==> src/rtl/fpga_pkg.sv <==
// Shared FSM state type and default sizing for the array allocator.
// Latency: n/a (types and constants only).
// Backpressure: n/a.
package fpga_pkg;

    localparam int DefMemoryElementWidth = 12;
    localparam int DefNArea              = 10;

    typedef enum logic [1:0] {
        ST_IDLE  = 2'd0,
        ST_CLEAR = 2'd1,
        ST_ACK   = 2'd2
    } alloc_state_e;

endpackage

==> src/rtl/array_free_stack.sv <==
// LIFO of released array numbers; push/pop take effect on the clock edge, top_dat is combinational.
// Latency: a pushed entry is visible on top_dat the cycle after the push.
// Backpressure: push while full and pop while empty are dropped; caller watches full/empty.
module array_free_stack
    import fpga_pkg::*;
#(
    parameter int Width = DefMemoryElementWidth,
    parameter int Depth = 64
) (
    input  logic             clock,
    input  logic             reset,
    input  logic             push,
    input  logic             pop,
    input  logic [Width-1:0] push_dat,
    output logic [Width-1:0] top_dat,
    output logic             empty,
    output logic             full
);

    localparam int PW = (Depth > 1) ? $clog2(Depth) : 1;
    localparam logic [PW:0]   DepthC = (PW + 1)'(Depth);
    localparam logic [PW:0]   CntOne = (PW + 1)'(1);
    localparam logic [PW-1:0] IdxOne = PW'(1);

    logic [Width-1:0] mem [Depth];
    logic [PW:0]      count_q;
    logic [PW-1:0]    wr_idx;
    logic [PW-1:0]    top_idx;

    assign wr_idx  = count_q[PW-1:0];
    assign top_idx = count_q[PW-1:0] - IdxOne;
    assign empty   = (count_q == '0);
    assign full    = (count_q == DepthC);
    assign top_dat = mem[top_idx];

    always_ff @(posedge clock or negedge reset) begin
        if (!reset) begin
            count_q <= '0;
        end else if (push && !pop && !full) begin
            count_q <= count_q + CntOne;
        end else if (pop && !push && !empty) begin
            count_q <= count_q - CntOne;
        end
    end

    // Simultaneous push+pop replaces the top entry in place.
    always_ff @(posedge clock) begin
        if (push && pop && !empty) begin
            mem[top_idx] <= push_dat;
        end else if (push && !pop && !full) begin
            mem[wr_idx] <= push_dat;
        end
    end

endmodule

==> src/rtl/array_alloc_ctrl.sv <==
// Array allocator: LIFO reuse of freed arrays, fresh indices otherwise; optional heap clear (ARRAY_ALLOC_CLEAR_EN).
// Latency: alloc NArea+2 cycles with clear, 2 without; free acks the cycle after acceptance.
// Backpressure: level requests held until their ack; one request accepted per IDLE cycle, free first.
module array_alloc_ctrl
    import fpga_pkg::*;
#(
    parameter int MemoryElementWidth = DefMemoryElementWidth,
    parameter int NArrays            = 64,
    parameter int NArea              = DefNArea
) (
    input  logic                          clock,
    input  logic                          reset,
    input  logic                          allocReq,
    output logic                          allocAck,
    output logic [MemoryElementWidth-1:0] allocArray,
    input  logic                          freeReq,
    input  logic [MemoryElementWidth-1:0] freeArray,
    output logic                          freeAck,
    output logic                          heapWe,
    output logic [MemoryElementWidth-1:0] heapAddr,
    output logic [MemoryElementWidth-1:0] heapData,
    output logic                          sizeWe,
    output logic [MemoryElementWidth-1:0] sizeIndex,
    output logic                          busy,
    output logic                          exhausted,
    output logic [MemoryElementWidth-1:0] inUse,
    output logic [MemoryElementWidth-1:0] allocs,
    output logic                          error
);

    localparam int W = MemoryElementWidth;
    localparam logic [W:0]   NArraysC = (W + 1)'(NArrays);
    localparam logic [W:0]   FreshOne = (W + 1)'(1);
    localparam logic [W-1:0] OneW     = W'(1);

    alloc_state_e   state_q, state_d;
    logic [W-1:0]   arr_q, inuse_q, allocs_q, inuse_inc, stk_top, new_arr;
    logic [W:0]     fresh_q;
    logic           error_q, alloc_ack_q, free_ack_q, size_we_q;
    logic           stk_empty, stk_full, exhausted_c, idle;
    logic           take_free, free_ok, alloc_sel, take_alloc, alloc_denied;

    assign exhausted_c  = stk_empty && (fresh_q == NArraysC);
    assign idle         = (state_q == ST_IDLE);
    // A request is ignored in the cycle its own ack is showing, so a held level is not taken twice.
    assign take_free    = idle && freeReq && !free_ack_q;
    assign alloc_sel    = idle && !take_free && allocReq && !alloc_ack_q;
    assign take_alloc   = alloc_sel && !exhausted_c;
    assign alloc_denied = alloc_sel && exhausted_c;
    assign free_ok      = take_free && (inuse_q != '0) && ({1'b0, freeArray} < NArraysC) && !stk_full;
    assign new_arr      = stk_empty ? fresh_q[W-1:0] : stk_top;
    assign inuse_inc    = inuse_q + OneW;

    array_free_stack #(
        .Width (W),
        .Depth (NArrays)
    ) u_free_stack (
        .clock    (clock),
        .reset    (reset),
        .push     (free_ok),
        .pop      (take_alloc && !stk_empty),
        .push_dat (freeArray),
        .top_dat  (stk_top),
        .empty    (stk_empty),
        .full     (stk_full)
    );

`ifdef ARRAY_ALLOC_CLEAR_EN
    localparam int KW = (NArea > 1) ? $clog2(NArea) : 1;
    localparam logic [KW-1:0] KLast  = KW'(NArea - 1);
    localparam logic [W-1:0]  NAreaC = W'(NArea);
    localparam alloc_state_e  AfterIdle = ST_CLEAR;

    logic [KW-1:0] clr_k_q;
    logic [W-1:0]  heap_ptr_q, heap_addr_q;
    logic          heap_we_q;

    // Heap writes trail the CLEAR state by one cycle, like every other registered strobe here.
    always_ff @(posedge clock or negedge reset) begin
        if (!reset) begin
            clr_k_q     <= '0;
            heap_ptr_q  <= '0;
            heap_addr_q <= '0;
            heap_we_q   <= 1'b0;
        end else begin
            heap_we_q   <= (state_q == ST_CLEAR);
            heap_addr_q <= heap_ptr_q;
            if (take_alloc) begin
                heap_ptr_q <= new_arr * NAreaC;
                clr_k_q    <= '0;
            end else if (state_q == ST_CLEAR) begin
                heap_ptr_q <= heap_ptr_q + OneW;
                clr_k_q    <= clr_k_q + KW'(1);
            end
        end
    end

    assign heapWe   = heap_we_q;
    assign heapAddr = heap_addr_q;
`else
    localparam alloc_state_e AfterIdle = ST_ACK;

    assign heapWe   = 1'b0;
    assign heapAddr = '0;
`endif

    always_comb begin
        state_d = state_q;
        case (state_q)
            ST_IDLE:  if (take_alloc) state_d = AfterIdle;
`ifdef ARRAY_ALLOC_CLEAR_EN
            ST_CLEAR: if (clr_k_q == KLast) state_d = ST_ACK;
`endif
            ST_ACK:   state_d = ST_IDLE;
            default:  state_d = ST_IDLE;
        endcase
    end

    always_ff @(posedge clock or negedge reset) begin
        if (!reset) begin
            state_q     <= ST_IDLE;
            arr_q       <= '0;
            fresh_q     <= '0;
            inuse_q     <= '0;
            allocs_q    <= '0;
            error_q     <= 1'b0;
            alloc_ack_q <= 1'b0;
            free_ack_q  <= 1'b0;
            size_we_q   <= 1'b0;
        end else begin
            state_q     <= state_d;
            alloc_ack_q <= (state_q == ST_ACK);
            free_ack_q  <= take_free;
            size_we_q   <= take_alloc;
            if (take_alloc) begin
                arr_q <= new_arr;
                if (stk_empty) fresh_q <= fresh_q + FreshOne;
            end
            if (state_q == ST_ACK) begin
                inuse_q <= inuse_inc;
                if (inuse_inc > allocs_q) allocs_q <= inuse_inc;
            end else if (free_ok) begin
                inuse_q <= inuse_q - OneW;
            end
            if (alloc_denied || (take_free && !free_ok)) error_q <= 1'b1;
        end
    end

    assign allocAck   = alloc_ack_q;
    assign allocArray = arr_q;
    assign freeAck    = free_ack_q;
    assign heapData   = '0;
    assign sizeWe     = size_we_q;
    assign sizeIndex  = arr_q;
    assign busy       = !idle;
    assign exhausted  = exhausted_c;
    assign inUse      = inuse_q;
    assign allocs     = allocs_q;
    assign error      = error_q;

endmodule
==> config.mk <==
export PLATFORM = asap7
export DESIGN_NAME = array_alloc_ctrl
export DESIGN_NICKNAME = d
export VERILOG_FILES = /design/src/rtl/fpga_pkg.sv /design/src/rtl/array_free_stack.sv /design/src/rtl/array_alloc_ctrl.sv
export SDC_FILE = /design/constraint.sdc
export NUM_CORES = 1
export LEC_CHECK = 0
export BUFFER_PORTS_ARGS = -buffer_cell BUFx2_ASAP7_75t_R
export CAP_MARGIN = 30
export CORE_ASPECT_RATIO = 0.8
export CORE_MARGIN = 1
export CORE_UTILIZATION = 69
export CORNER = BC
export CTS_BUF_LIST = BUFx8_ASAP7_75t_R
export DETAILED_ROUTE_END_ITERATION = 10
export GPL_ROUTABILITY_DRIVEN = 0
export PLACE_DENSITY = 0.89
export SYNTH_ARGS = -nofsm -noshare
export SYNTH_HDL_FRONTEND = slang
export SYNTH_SLANG_ARGS = --single-unit
==> constraint.sdc <==
# times in ps, capacitances in fF
create_clock -name clock -period 670 [get_ports clock]
set_clock_uncertainty 15 [all_clocks]
set_input_delay 134 -clock clock [delete_from_list [all_inputs] [get_ports clock]]
set_output_delay 134 -clock clock [all_outputs]
set_load 2 [all_outputs]
=== After elaboration in Yosys (flattened, before gate mapping) ===
Memories as Yosys holds them, arrays and structs flattened.
Cells that the tools add are included.

* Bits in registers: 62
* Memory bits (writable): 768
* Output and inout bits: 79
* Word-level logic and storage cells: 75
* Memories kept: 1

{| class="wikitable"
|+ Memory list
! name !! words !! width !! read ports !! clocked after memory_dff !! write ports !! line !! RTL
|-
| u_free_stack.mem || 64 || 12 || 1 || 0 || 1 || array_free_stack.sv:25 || <nowiki>logic [Width-1:0] mem [Depth];</nowiki>
|}

* $add $sub $neg: 6
* Magnitude comparators: 2
* Equal/unequal tests: 4
* Muxes and demuxes: 15
* Reductions and logical operators: 37

{| class="wikitable"
|+ Operators by type and width
! operator !! count
|-
| $mux W12 || 4
|-
| $logic_and A1 B1 Y1 || 19
|-
| $mux W7 || 2
|-
| $add A13 B1 Y13 const B || 1
|-
| $eq A13 B7 Y1 const B || 1
|-
| $add A12 B1 Y12 const B || 1
|-
| $gt A12 B12 Y1 || 1
|-
| $lt A12 B7 Y1 const B || 1
|-
| $reduce_bool A12 Y1 || 1
|-
| $reduce_or A12 Y1 || 1
|-
| $sub A12 B1 Y12 const B || 1
|-
| $logic_not A1 Y1 || 9
|-
| $add A7 B1 Y7 const B || 1
|-
| $eq A7 B7 Y1 const B || 1
|-
| $logic_not A7 Y1 || 1
|-
| $sub A7 B1 Y7 const B || 1
|-
| $mux W1 || 6
|-
| $mux W6 || 1
|-
| $sub A6 B1 Y6 const B || 1
|-
| $mux W2 || 2
|-
| $reduce_and A2 Y1 || 2
|-
| $reduce_bool A2 Y1 || 2
|-
| $eq A2 B2 Y1 const B || 1
|-
| $logic_not A2 Y1 || 1
|-
| 2 further kinds || 2
|}

=== Logic depth before layout (Yosys ltp) ===
Gate-level depths: netlist (run 1).

* Depth after elaboration: 17
* Gate-level depth with buffers: 12
* Mapped depth without buffers: 9

=== By module ===
A second synthesis (run 1) with hierarchy kept.

* Cell total of the unflattened synthesis: 4394
* Area, all modules: 582.923 um^2

{| class="wikitable"
|+ By module, submodules not included
! module !! instances !! cells each !! area an instance (um^2) !! sequential area each (um^2)
|-
| array_free_stack || 1 || 3981 || 528.190 || 226.602
|-
| array_alloc_ctrl || 1 || 413 || 54.733 || 20.470
|}

=== Worst setup path before layout (run 1) ===
No wires, ideal clock.

* Kind: input port to flip-flop
* Start point: input freeArray[8]
* End point: register u_free_stack.count_q[3]
* Arrival time: 378.3 ps
* Slack: 262.0 ps
* Stages on the path: 11
* Buffers on the path: 2
* Cells stage by stage: OR4x1 -> OR5x1 -> BUFx2 -> NOR3x1 -> BUFx3 -> INVx1 -> FAx1 -> FAx1 -> NOR2x1 -> AO21x1 -> XNOR2x2

* Longest elaborated chain between the ends: 7
* Elaborated cells between the ends (all ways): 10
* Those cells by class: 1 x order compare; 1 x mux; 8 x reduce/logical

{| class="wikitable"
|+ RTL lines
! element !! line !! RTL
|-
| from (decl) || array_alloc_ctrl.sv:17 || <nowiki>input logic [MemoryElementWidth-1:0] freeArray,</nowiki>
|-
| $lt A12 B7 Y1 (*) || array_alloc_ctrl.sv:50 || <nowiki>assign free_ok = take_free && (inuse_q != '0) && ({1'b0, freeArray} < NArraysC) && !stk_full;</nowiki>
|-
| $logic_and A1 B1 Y1 (*) (2 in a row) || array_alloc_ctrl.sv:50 ||
|-
| $logic_not A1 Y1 || array_free_stack.sv:41 || <nowiki>end else if (pop && !push && !empty) begin</nowiki>
|-
| $logic_and A1 B1 Y1 (2 in a row) || array_free_stack.sv:41 ||
|-
| $reduce_bool A2 Y1 (no source line) || - ||
|-
| to (signal assigned) || array_free_stack.sv:40 || <nowiki>count_q <= count_q + CntOne;</nowiki>
|-
| to (signal assigned) || array_free_stack.sv:42 || <nowiki>count_q <= count_q - CntOne;</nowiki>
|-
| to (decl) || array_free_stack.sv:26 || <nowiki>logic [PW:0] count_q;</nowiki>
|}

Mark *: on every way between the ends. The rest lies on a longest branch, timed or not.
A chain may end at the register's enable or synchronous reset.

=== Worst setup path in the final report (run 1) ===
* Start point: register u_free_stack.count_q[2]
* End point: register arr_q[8] (netlist: allocArray[8])

* Longest elaborated chain between the ends: 4
* Elaborated cells between the ends (all ways): 7
* Those cells by class: 1 x add/sub; 1 x mux; 4 x reduce/logical; 1 x memory

{| class="wikitable"
|+ RTL lines
! element !! line !! RTL
|-
| branches (longest 4 deep; another with $mem_v2 Z64 W12) || - ||
|-
| to (signal assigned) || array_alloc_ctrl.sv:136 || <nowiki>arr_q <= new_arr;</nowiki>
|-
| to (decl) || array_alloc_ctrl.sv:37 || <nowiki>logic [W-1:0] arr_q, inuse_q, allocs_q, inuse_inc, stk_top, new_arr;</nowiki>
|}

Several ways; the timed one is not identified.

==> results_dict.tcl, run 1 <==
set metrics [dict create \
    status "finished clean" \
    wire_per_inst_um 2.90 \
    holdBufCountCts 0 \
    ir_worst_vdd_uv 4870 \
    placed_area_um2 513 \
    synth_warnings 1 \
    die_area_um2 874 \
    fillers 3372 \
    fin_tns_setup_ps 0 \
    htreeDepth 3 \
    fin_crit_ps 495 \
    fmax_mhz 2020 \
    synth_cell_types 48 \
    clockRootBuffer "BUFx8" \
    die_w_um 32.8 \
    grt_max_degree 102 \
    port_buffers 69 \
    initial_core_util_pct 70.1 \
    coreArea_um2 747 \
    grt_pass1_wl_um 17000 \
    clk_latency_ps 75 \
    worst_slew_pin_slew_ps 264 \
    drt_iter0_markers 1190 \
    maxCapViolations 0 \
    netlist_instances 3676 \
    power_density_nw_per_um2 11000 \
    required_ps 713 \
    end_kind "register" \
    vias 34000 \
    fin_crit_sh_pct 73.9 \
    stdcell_area_um2 533 \
    first_pass_iters 5 \
    hold_class "reg2reg" \
    cts_setup_buffers 0 \
    synthArstFlopShare_pct 7.36 \
    hold_depth 1 \
    setup_violations 0 \
    synth-seq-area-share_pct 47.2 \
    worst-endpoint-arrival_ps 538 \
    path_clk_slew_ps 13 \
    fin_nets 3619 \
    track_usage_pct 15.1 \
    grt_pass1_vias 30900 \
    rsz0062_at_grt "false" \
    grt.overflow.total 0 \
    hold_viol_final 0 \
    clockBufferDepth 3 \
    die_y_um 26.6 \
    num_rows 90 \
    diodes 0 \
    via_per_inst 8.78 \
    netlist_area_um2 524 \
    totalWireLength_um 11200 \
    reg2reg_depth 9 \
    slew_viol_final 0 \
    p_leak_nw 337 \
    cts.sinks 829 \
    crit_fanout 63 \
    ys_ff_latch 829 \
    drc_errors 0 \
    drive_above_1_share_pct 28.1 \
    cts_tree "done" \
    timing.slew.headroom_pct 17.4 \
    post_cts_resized 0 \
    path_class "reg2reg" \
    ys.flop_type "DFFHQNx1" \
    num_io_pins 95 \
    start_kind "register" \
    area_delta_synth_final_pct 1.77 \
    ant_nets 0 \
    syn_avg_cell_area_um2 0.142 \
    dp_hpwl_um 6960 \
    cts_buffers 87 \
]
cell usage after synthesis, types with 2 or more instances:
library cell    n  share of area, %
BUFx3          50              0.84
XNOR2x2        34               1.0
AO32x1          3             0.067
AND2x4         39               1.1
OA21x2        186               3.6
OR3x1          51              0.85
AO31x2          4              0.18
INVx1          72              0.60
XNOR2x1         2             0.067
OR2x2          21              0.35
AO21x1        528               8.8
AOI211x1        7              0.23
OR4x1           9              0.18
AO22x1          2             0.050
NOR2x1        666                11
AND5x1          3             0.067
BUFx2         253               3.5
XOR2x2         11              0.34
OAI21x1        23              0.51
OA22x2        118               3.3
NAND3x1         2             0.061
DFFHQNx1      768                43
BUFx6f         24              0.67
AO221x1        55               1.5
AND2x2        241               4.0
AOI21x1        12              0.27
NAND2x2         5              0.14
AND3x1         65               1.1
FAx1            2             0.078
AO222x2         2             0.067
NOR3x1          5              0.15
AO33x2          3             0.084
OA211x2        76               1.7
OAI22x1         2             0.056
AND4x1         14              0.27
BUFx4f         13              0.29
OR5x1           3             0.067
DFFASRHQNx1    61               4.4
NAND2x1       153               2.6
OA222x2        80               2.7
per-stage QoR:
| stage | setup WS [ps] | hold WS, ps | std cells | util (%) | power (mW) |
|---|---|---|---|---|---|
| floorplan | 262 | 19.5 | 3760 | - | 4.18 |
| global placement | 175 | 20.7 | 3737 | 68.8 | 4.51 |
| detailed placement | 174 | 20.7 | 3737 | 68.8 | 4.53 |
| CTS | 178 | 21.4 | 3877 | 71.3 | 5.79 |
| global route | 177 | 22.0 | 3878 | 71.4 | 5.95 |
| finish | 175 | 21.4 | 3878 | 71.4 | 5.84 |
area by class of cell:
type                       count  area [um2]  share of cell area (%)
tap                          226        6.59                    1.24
clock buffer                  98        17.1                    3.22
sequential                   829         247                    46.4
tie                           86        3.76                   0.706
timing repair buffer          93        7.83                    1.47
multi-input combinational   2432         245                    46.0
clock inverter                42        2.04                   0.383
inverter                      72        3.18                   0.596
placed cells by master (no fill, tap or decap), drive strengths merged, types with 80 or more instances in the layout:
master,n
OA222,80
DFFHQN,768
OA21,186
BUF,191
INV,114
NAND2,158
NOR2,666
AND2,280
OA22,118
AO21,529
power by group:
group,switching [mW],internal [mW],total [mW]
Combinational,1.28,1.13,2.40
Sequential,0.132,1.99,2.12
Clock,0.644,0.674,1.32
Total,2.05,3.79,5.84
sequential cells by signal, indices dropped and copies added (netlist names), 7 cells and up:
name	count
allocArray	12
allocs	12
fresh_q	13
inUse	12
u_free_stack.count_q	7
u_free_stack.mem	768
cells by family after synthesis:
logic type	share of synthesized area [%]
and+or+nand+nor	22.1
AOI/OAI and AO/OA	23.2
DFF	47.2
buffers and inverters	5.97
xor gates and xnor gates	1.44
adders and majority gates	0.0780
other	0.0167
worst paths after layout:
check | slack [ps] | to | startpoint
hold reg to reg | 21 | u_free_stack.mem[28][9] | u_free_stack.mem[28][9]
hold / removal | 21 | u_free_stack.mem[28][9] | u_free_stack.mem[28][9]
setup reg to reg | 175 | allocArray[8] | u_free_stack.count_q[2]
min in group asynchronous | 55 | u_free_stack.count_q[5] | reset
setup / recovery | 175 | allocArray[8] | u_free_stack.count_q[2]
max in group asynchronous | 518 | fresh_q[4] | reset
metal layers:
layer / track usage, % / wire [um] / vias to the layer above
M1: - / - / 12300
M2: 36.4 / 3750 / 18300
M3: 29.6 / 5220 / 3114
M4: 5.46 / 1980 / 303
M5: 2.71 / 272 / 14
M6: 0 / 6 / 2
M7: 0 / 3 / -
worst max-delay path: stages, from the launching register on:
cell         delay [ps]
DFFASRHQNx1         101
INVx1                24
BUFx3                44
AND2x2               98
AO21x1               35
AO221x1              28
OA211x2              31
OR3x1                29
OAI21x1              12
AO21x1               17
No activity file was read; power rests on OpenSTA's default activity.
==> run 2: changes to the inputs <==
--- a/config.mk
+++ b/config.mk
@@ -9,12 +9,12 @@
 export CAP_MARGIN = 30
 export CORE_ASPECT_RATIO = 0.8
 export CORE_MARGIN = 1
-export CORE_UTILIZATION = 69
+export CORE_UTILIZATION = 64
 export CORNER = BC
 export CTS_BUF_LIST = BUFx8_ASAP7_75t_R
 export DETAILED_ROUTE_END_ITERATION = 10
 export GPL_ROUTABILITY_DRIVEN = 0
-export PLACE_DENSITY = 0.89
+export PLACE_DENSITY = 0.84
 export SYNTH_ARGS = -nofsm -noshare
 export SYNTH_HDL_FRONTEND = slang
 export SYNTH_SLANG_ARGS = --single-unit
==> constraint.sdc (replaced) <==
# times in ps, capacitances in fF
create_clock -name clock -period 510 [get_ports clock]
set_clock_uncertainty 15 [all_clocks]
set_input_delay 102 -clock clock [delete_from_list [all_inputs] [get_ports clock]]
set_output_delay 102 -clock clock [all_outputs]
set_load 2 [all_outputs]
==> run 2 against run 1 <==
  * First-iteration DRC count decreased by 28%
  * Sequential power increased by 31%
  * Combinational power grew 33%
  * Final cell count is 1.3% higher
  * Critical path depth grew 1
  * Non-clock buffer count rose by 33
  * Die area grew 7.3%
  * Critical endpoint is now allocArray[3]
  * Largest power group unchanged
  * Design area grew 0.74%
  * Clock-buffer cell count up 4
  * Clock power rose by 34%
==> results_dict.tcl, run 2 (synthesis results as in run 1) <==
set metrics [dict create \
    status "finished clean" \
    crit_fanout 40 \
    clockBufferDepth 3 \
    grt_max_degree 93 \
    cts.sinks 829 \
    path_class "reg2reg" \
    port_buffers 69 \
    dpl_worst_slack_ps 86.4 \
    worst_slew_pin_slew_ps 235 \
    fmax_mhz 2380 \
    drt_iter0_markers 862 \
    largestRegisters "u_free_stack.mem (768), fresh_q (13)" \
    grt_pass1_wl_um 16500 \
    die_y_um 27.6 \
    holdBufCountCts 0 \
    placed_area_um2 517 \
    final_cell_mix "768 x DFFHQNx1, 666 x NOR2x1, 528 x AO21x1" \
    slew_viol_final 0 \
    timing.hold.ws_ps 21.0 \
    diodes 0 \
    fin_tns_setup_ps 0 \
    initial_core_util_pct 64.7 \
    reg2reg_slack_ps 89 \
    dp_hpwl_um 6840 \
    num_io_pins 95 \
    first_pass_iters 4 \
    power_density_nw_per_um2 14400 \
    htreeDepth 3 \
    rsz0062_at_grt "false" \
    start_kind "register" \
    track_usage_pct 13.7 \
    fin_crit_sh_pct 82.5 \
    post_cts_resized 0 \
    cts_tree "done" \
    vias 33600 \
    end_kind "register" \
    fin_nets 3652 \
    cts_buffers 87 \
    drc_errors 0 \
    required_ps 550 \
    maxCapViolations 0 \
    stdcell_area_um2 537 \
    setup_ws_ps 89.4 \
    p_total_mw 7.71 \
    setup_violations 0 \
    hold_viol_final 0 \
    worst-endpoint-arrival_ps 461 \
    coreArea_um2 810 \
    path_clk_slew_ps 12 \
    top_register "u_free_stack.mem" \
    hold_class "reg2reg" \
    final_common_cell "DFFHQNx1" \
    die_w_um 34.0 \
    drive_above_1_share_pct 28.8 \
    ant_nets 0 \
    grt.overflow.total 0 \
    wire_per_inst_um 2.80 \
    instances_no_fill 3927 \
    fin_crit_ps 421 \
    fillers 4003 \
    ir_worst_vdd_uv 7790 \
    largest_reg_flops 768 \
    clk_latency_ps 74 \
    cts_setup_buffers 0 \
    die_area_um2 937 \
    p_leak_nw 341 \
    via_per_inst 8.56 \
    dp.cells 3780 \
    grt_pass1_vias 29100 \
    num_rows 94 \
    fin_util_pct 66.3 \
    totalWireLength_um 11000 \
    timing.slew.headroom_pct 26.5 \
    area_delta_synth_final_pct 2.52 \
    clockRootBuffer "BUFx8" \
]
-- run 2: cell types whose count changed in the layout (fill, tap and decap cells not counted), sizes merged --
cell,change
BUF,+37
INV,+2
-- run 2: final timing paths --
| path | startpoint | end | depth (start not counted) |
|---|---|---|---|
| worst max-delay path | u_free_stack.count_q[2] | allocArray[3] | 10 |
| worst min-delay path | u_free_stack.mem[52][7] | u_free_stack.mem[52][7] | 1 |
| worst max register to register | u_free_stack.count_q[2] | allocArray[3] | 10 |
| worst min register to register | u_free_stack.mem[52][7] | u_free_stack.mem[52][7] | 1 |
| max in group asynchronous | reset | fresh_q[9] | 2 |
| min in group asynchronous | reset | allocs[6] | 1 |
-- run 2: report_power, final --
group | total (mW) | internal (mW) | leakage (nW) | switching, mW
Combinational | 3.18 | 1.47 | 222 | 1.70
Sequential | 2.77 | 2.61 | 103 | 0.154
Clock | 1.77 | 0.920 | 16.4 | 0.846
Total | 7.71 | 5.01 | 341 | 2.70
-- run 2: layout make-up --
class	count	area [um2]	share of cell area [%]
tie cells	86	3.76	0.701
inverters	72	3.18	0.592
repair buffers	126	10.7	2.00
clock buffers	102	17.8	3.32
flip-flops and latches	829	247	46.0
clock inverters	44	2.08	0.388
well taps	236	6.88	1.28
multi-input cells	2432	245	45.7
-- run 2: worst max-delay path, stage by stage, from the launching register on --
cell,delay [ps]
DFFASRHQNx1,77
INVx1,18
BUFx3,35
AND2x2,52
BUFx6f,33
AO21x1,25
AO221x1,26
OA211x2,28
OR3x1,28
AO21x1,24
NAND2x1,12
-- run 2: routing by layer --
layer | GRT usage, % | vias to the layer above | wire [um]
M4 | 4.59 | 266 | 1730
M2 | 35.8 | 18400 | 4170
M6 | 0 | 0 | 3
M7 | 0 | - | 0
M1 | - | 12400 | -
M5 | 2.32 | 6 | 239
M3 | 25.1 | 2550 | 4850
==> run 3: changes to the inputs <==
--- a/config.mk
+++ b/config.mk
@@ -9,12 +9,12 @@
 export CAP_MARGIN = 30
 export CORE_ASPECT_RATIO = 0.8
 export CORE_MARGIN = 1
-export CORE_UTILIZATION = 64
+export CORE_UTILIZATION = 58
 export CORNER = BC
 export CTS_BUF_LIST = BUFx8_ASAP7_75t_R
 export DETAILED_ROUTE_END_ITERATION = 10
 export GPL_ROUTABILITY_DRIVEN = 0
-export PLACE_DENSITY = 0.84
+export PLACE_DENSITY = 0.8
 export SYNTH_ARGS = -nofsm -noshare
 export SYNTH_HDL_FRONTEND = slang
 export SYNTH_SLANG_ARGS = --single-unit
==> constraint.sdc (replaced) <==
# times in ps, capacitances in fF
create_clock -name clock -period 380 [get_ports clock]
set_clock_uncertainty 15 [all_clocks]
set_input_delay 76 -clock clock [delete_from_list [all_inputs] [get_ports clock]]
set_output_delay 76 -clock clock [all_outputs]
set_load 2 [all_outputs]
==> run 3 against run 2 <==
  * Critical endpoint is now allocArray[11]
  * Largest cell class unchanged
  * Utilization fell by 5.4 points
  * The run now ends with setup timing unresolved
  * Combinational power grew 39%
  * Critical path depth is the same
  * Via count increased by 0.21%
  * Largest power group unchanged
  * Clock-buffer cell count is 4 higher
  * Sequential share of layout area decreased by 0.73 points
  * Final cell count is 2.2% higher
  * Maximum frequency up 9.2%
  * Setup slack worse by 94 ps
  * Power grew 36%
  * First-iteration DRC count increased by 16%
  * Non-clock buffer count rose by 70
==> results_dict.tcl, run 3 (synthesis results as in run 1) <==
set metrics [dict create \
    status "finished, violations left" \
    violations "setup timing" \
    worst_slew_pin_slew_ps 218 \
    setup_ws_ps -5.05 \
    path_clk_slew_ps 12 \
    fin_crit_ps 385 \
    path_class "reg2reg" \
    slowest_delay_ps 66 \
    ant_nets 0 \
    cts_setup_buffers 0 \
    largestRegisters "u_free_stack.mem (768), fresh_q (13)" \
    fin_nets 3723 \
    num_rows 99 \
    largest_reg_flops 768 \
    instances_no_fill 4013 \
    cts_buffers 88 \
    cp_top_family "compound AO/OA/AOI/OAI gates" \
    crit_chain "BUFx6f -> INVx3 -> NAND2x2 -> BUFx3 -> OA222x2 -> AO221x1 -> AND3x1 -> OR3x1 -> NAND2x1 -> AO21x1" \
    cts_tree "done" \
    diodes 0 \
    drc_errors 0 \
    coreArea_um2 896 \
    drive_above_1_share_pct 30.3 \
    worst-endpoint-arrival_ps 428 \
    crit_buf_inv 3 \
    p_total_mw 10.5 \
    post_cts_resized 0 \
    timing.slew.headroom_pct 31.7 \
    dp_hpwl_um 7130 \
    drt_iter0_markers 1001 \
    initial_core_util_pct 58.4 \
    first_pass_iters 5 \
    fin_crit_sh_pct 101 \
    holdBufCountCts 1 \
    grt_pass1_wl_um 16700 \
    dp.cells 3862 \
    start_kind "register" \
    crit_fanout 45 \
    required_ps 423 \
    num_io_pins 95 \
    clk_latency_ps 74 \
    final_common_cell "DFFHQNx1" \
    vias 33700 \
    power_density_nw_per_um2 19300 \
    die_area_um2 1030 \
    hold_class "in2async" \
    rsz0062_at_grt "false" \
    setup_violations 1 \
    slew_viol_final 0 \
    grt_pass1_vias 29500 \
    track_usage_pct 12.7 \
    port_buffers 69 \
    die_y_um 28.9 \
    clockRootBuffer "BUFx8" \
    wire_per_inst_um 2.76 \
    area_delta_synth_final_pct 4.17 \
    clockBufferDepth 3 \
    grt_max_degree 82 \
    ir_worst_vdd_uv 8880 \
    end_kind "register" \
    crit_path_top_delay_cell "DFFASRHQNx1" \
    grt.overflow.total 0 \
    fmax_mhz 2600 \
    final_cell_mix "768 x DFFHQNx1, 666 x NOR2x1, 528 x AO21x1" \
    die_w_um 35.6 \
    maxCapViolations 0 \
    totalWireLength_um 11100 \
    via_per_inst 8.40 \
    top_register "u_free_stack.mem" \
    p_leak_nw 350 \
    cts.sinks 829 \
    hold_viol_final 0 \
    htreeDepth 3 \
]
-- run 3: changes by cell type in the layout (fill, tap and decap cells not counted), sizes merged --
| cell | change |
|---|---|
| BUF | +74 |
-- run 3: final cells by class --
class / count / area, um2
Timing Repair Buffer: 196 / 18.2
Clock inverter: 44 / 2.22
Tie cell: 86 / 3.76
Multi-Input combinational cell: 2432 / 245
Inverter: 72 / 3.18
Clock buffer: 106 / 18.5
Tap cell: 248 / 7.23
Fill cell: 4405 / 351
Sequential cell: 829 / 247
-- run 3: path summary, 6_finish.rpt --
path	from	to	slack, ps	cells past startpoint
worst min register to register	u_free_stack.mem[24][6]	u_free_stack.mem[24][6]	21	1
worst max-delay path	u_free_stack.count_q[1]	allocArray[11]	-5	10
min in group clock	freeReq	freeAck	13	3
max in group asynchronous	reset	u_free_stack.count_q[4]	276	2
worst max register to register	u_free_stack.count_q[1]	allocArray[11]	-5	10
worst min-delay path	reset	allocs[4]	9	1
-- run 3: worst reg2reg max path: stages (launching register included) --
cell	delay, ps
DFFASRHQNx1	66
BUFx6f	29
INVx3	27
NAND2x2	17
BUFx3	30
OA222x2	85
AO221x1	26
AND3x1	15
OR3x1	28
NAND2x1	16
AO21x1	15
-- run 3: metrics by stage --
step | setup WS [ps] | setup TNS [ps] | util (%) | hold slack [ps] | cell area [um2]
final | -5.05 | -5.05 | 60.9 | 9.43 | 546
after global routing | 4.76 | 0 | 60.9 | 7.31 | 546
after CTS | 24.5 | 0 | 60.9 | 6.40 | 546
after detailed placement | 9.27 | 0 | 58.5 | 20.7 | 525
after global placement | 13.6 | 0 | 58.5 | 20.8 | 525
after floorplan | 30.0 | 0 | - | 19.5 | 527
-- run 3: power by group --
group          internal, mW  switching (mW)
clock network          1.28            1.16
registers              3.51           0.142
logic                  2.05            2.36
total                  6.85            3.66
-- run 3: layer usage --
metal  track usage (%)  wire, um
M2                33.3      4390
M3                23.4      4890
M4                3.92      1560
M5                2.00       227
M6                   0         4
M7                   0         3
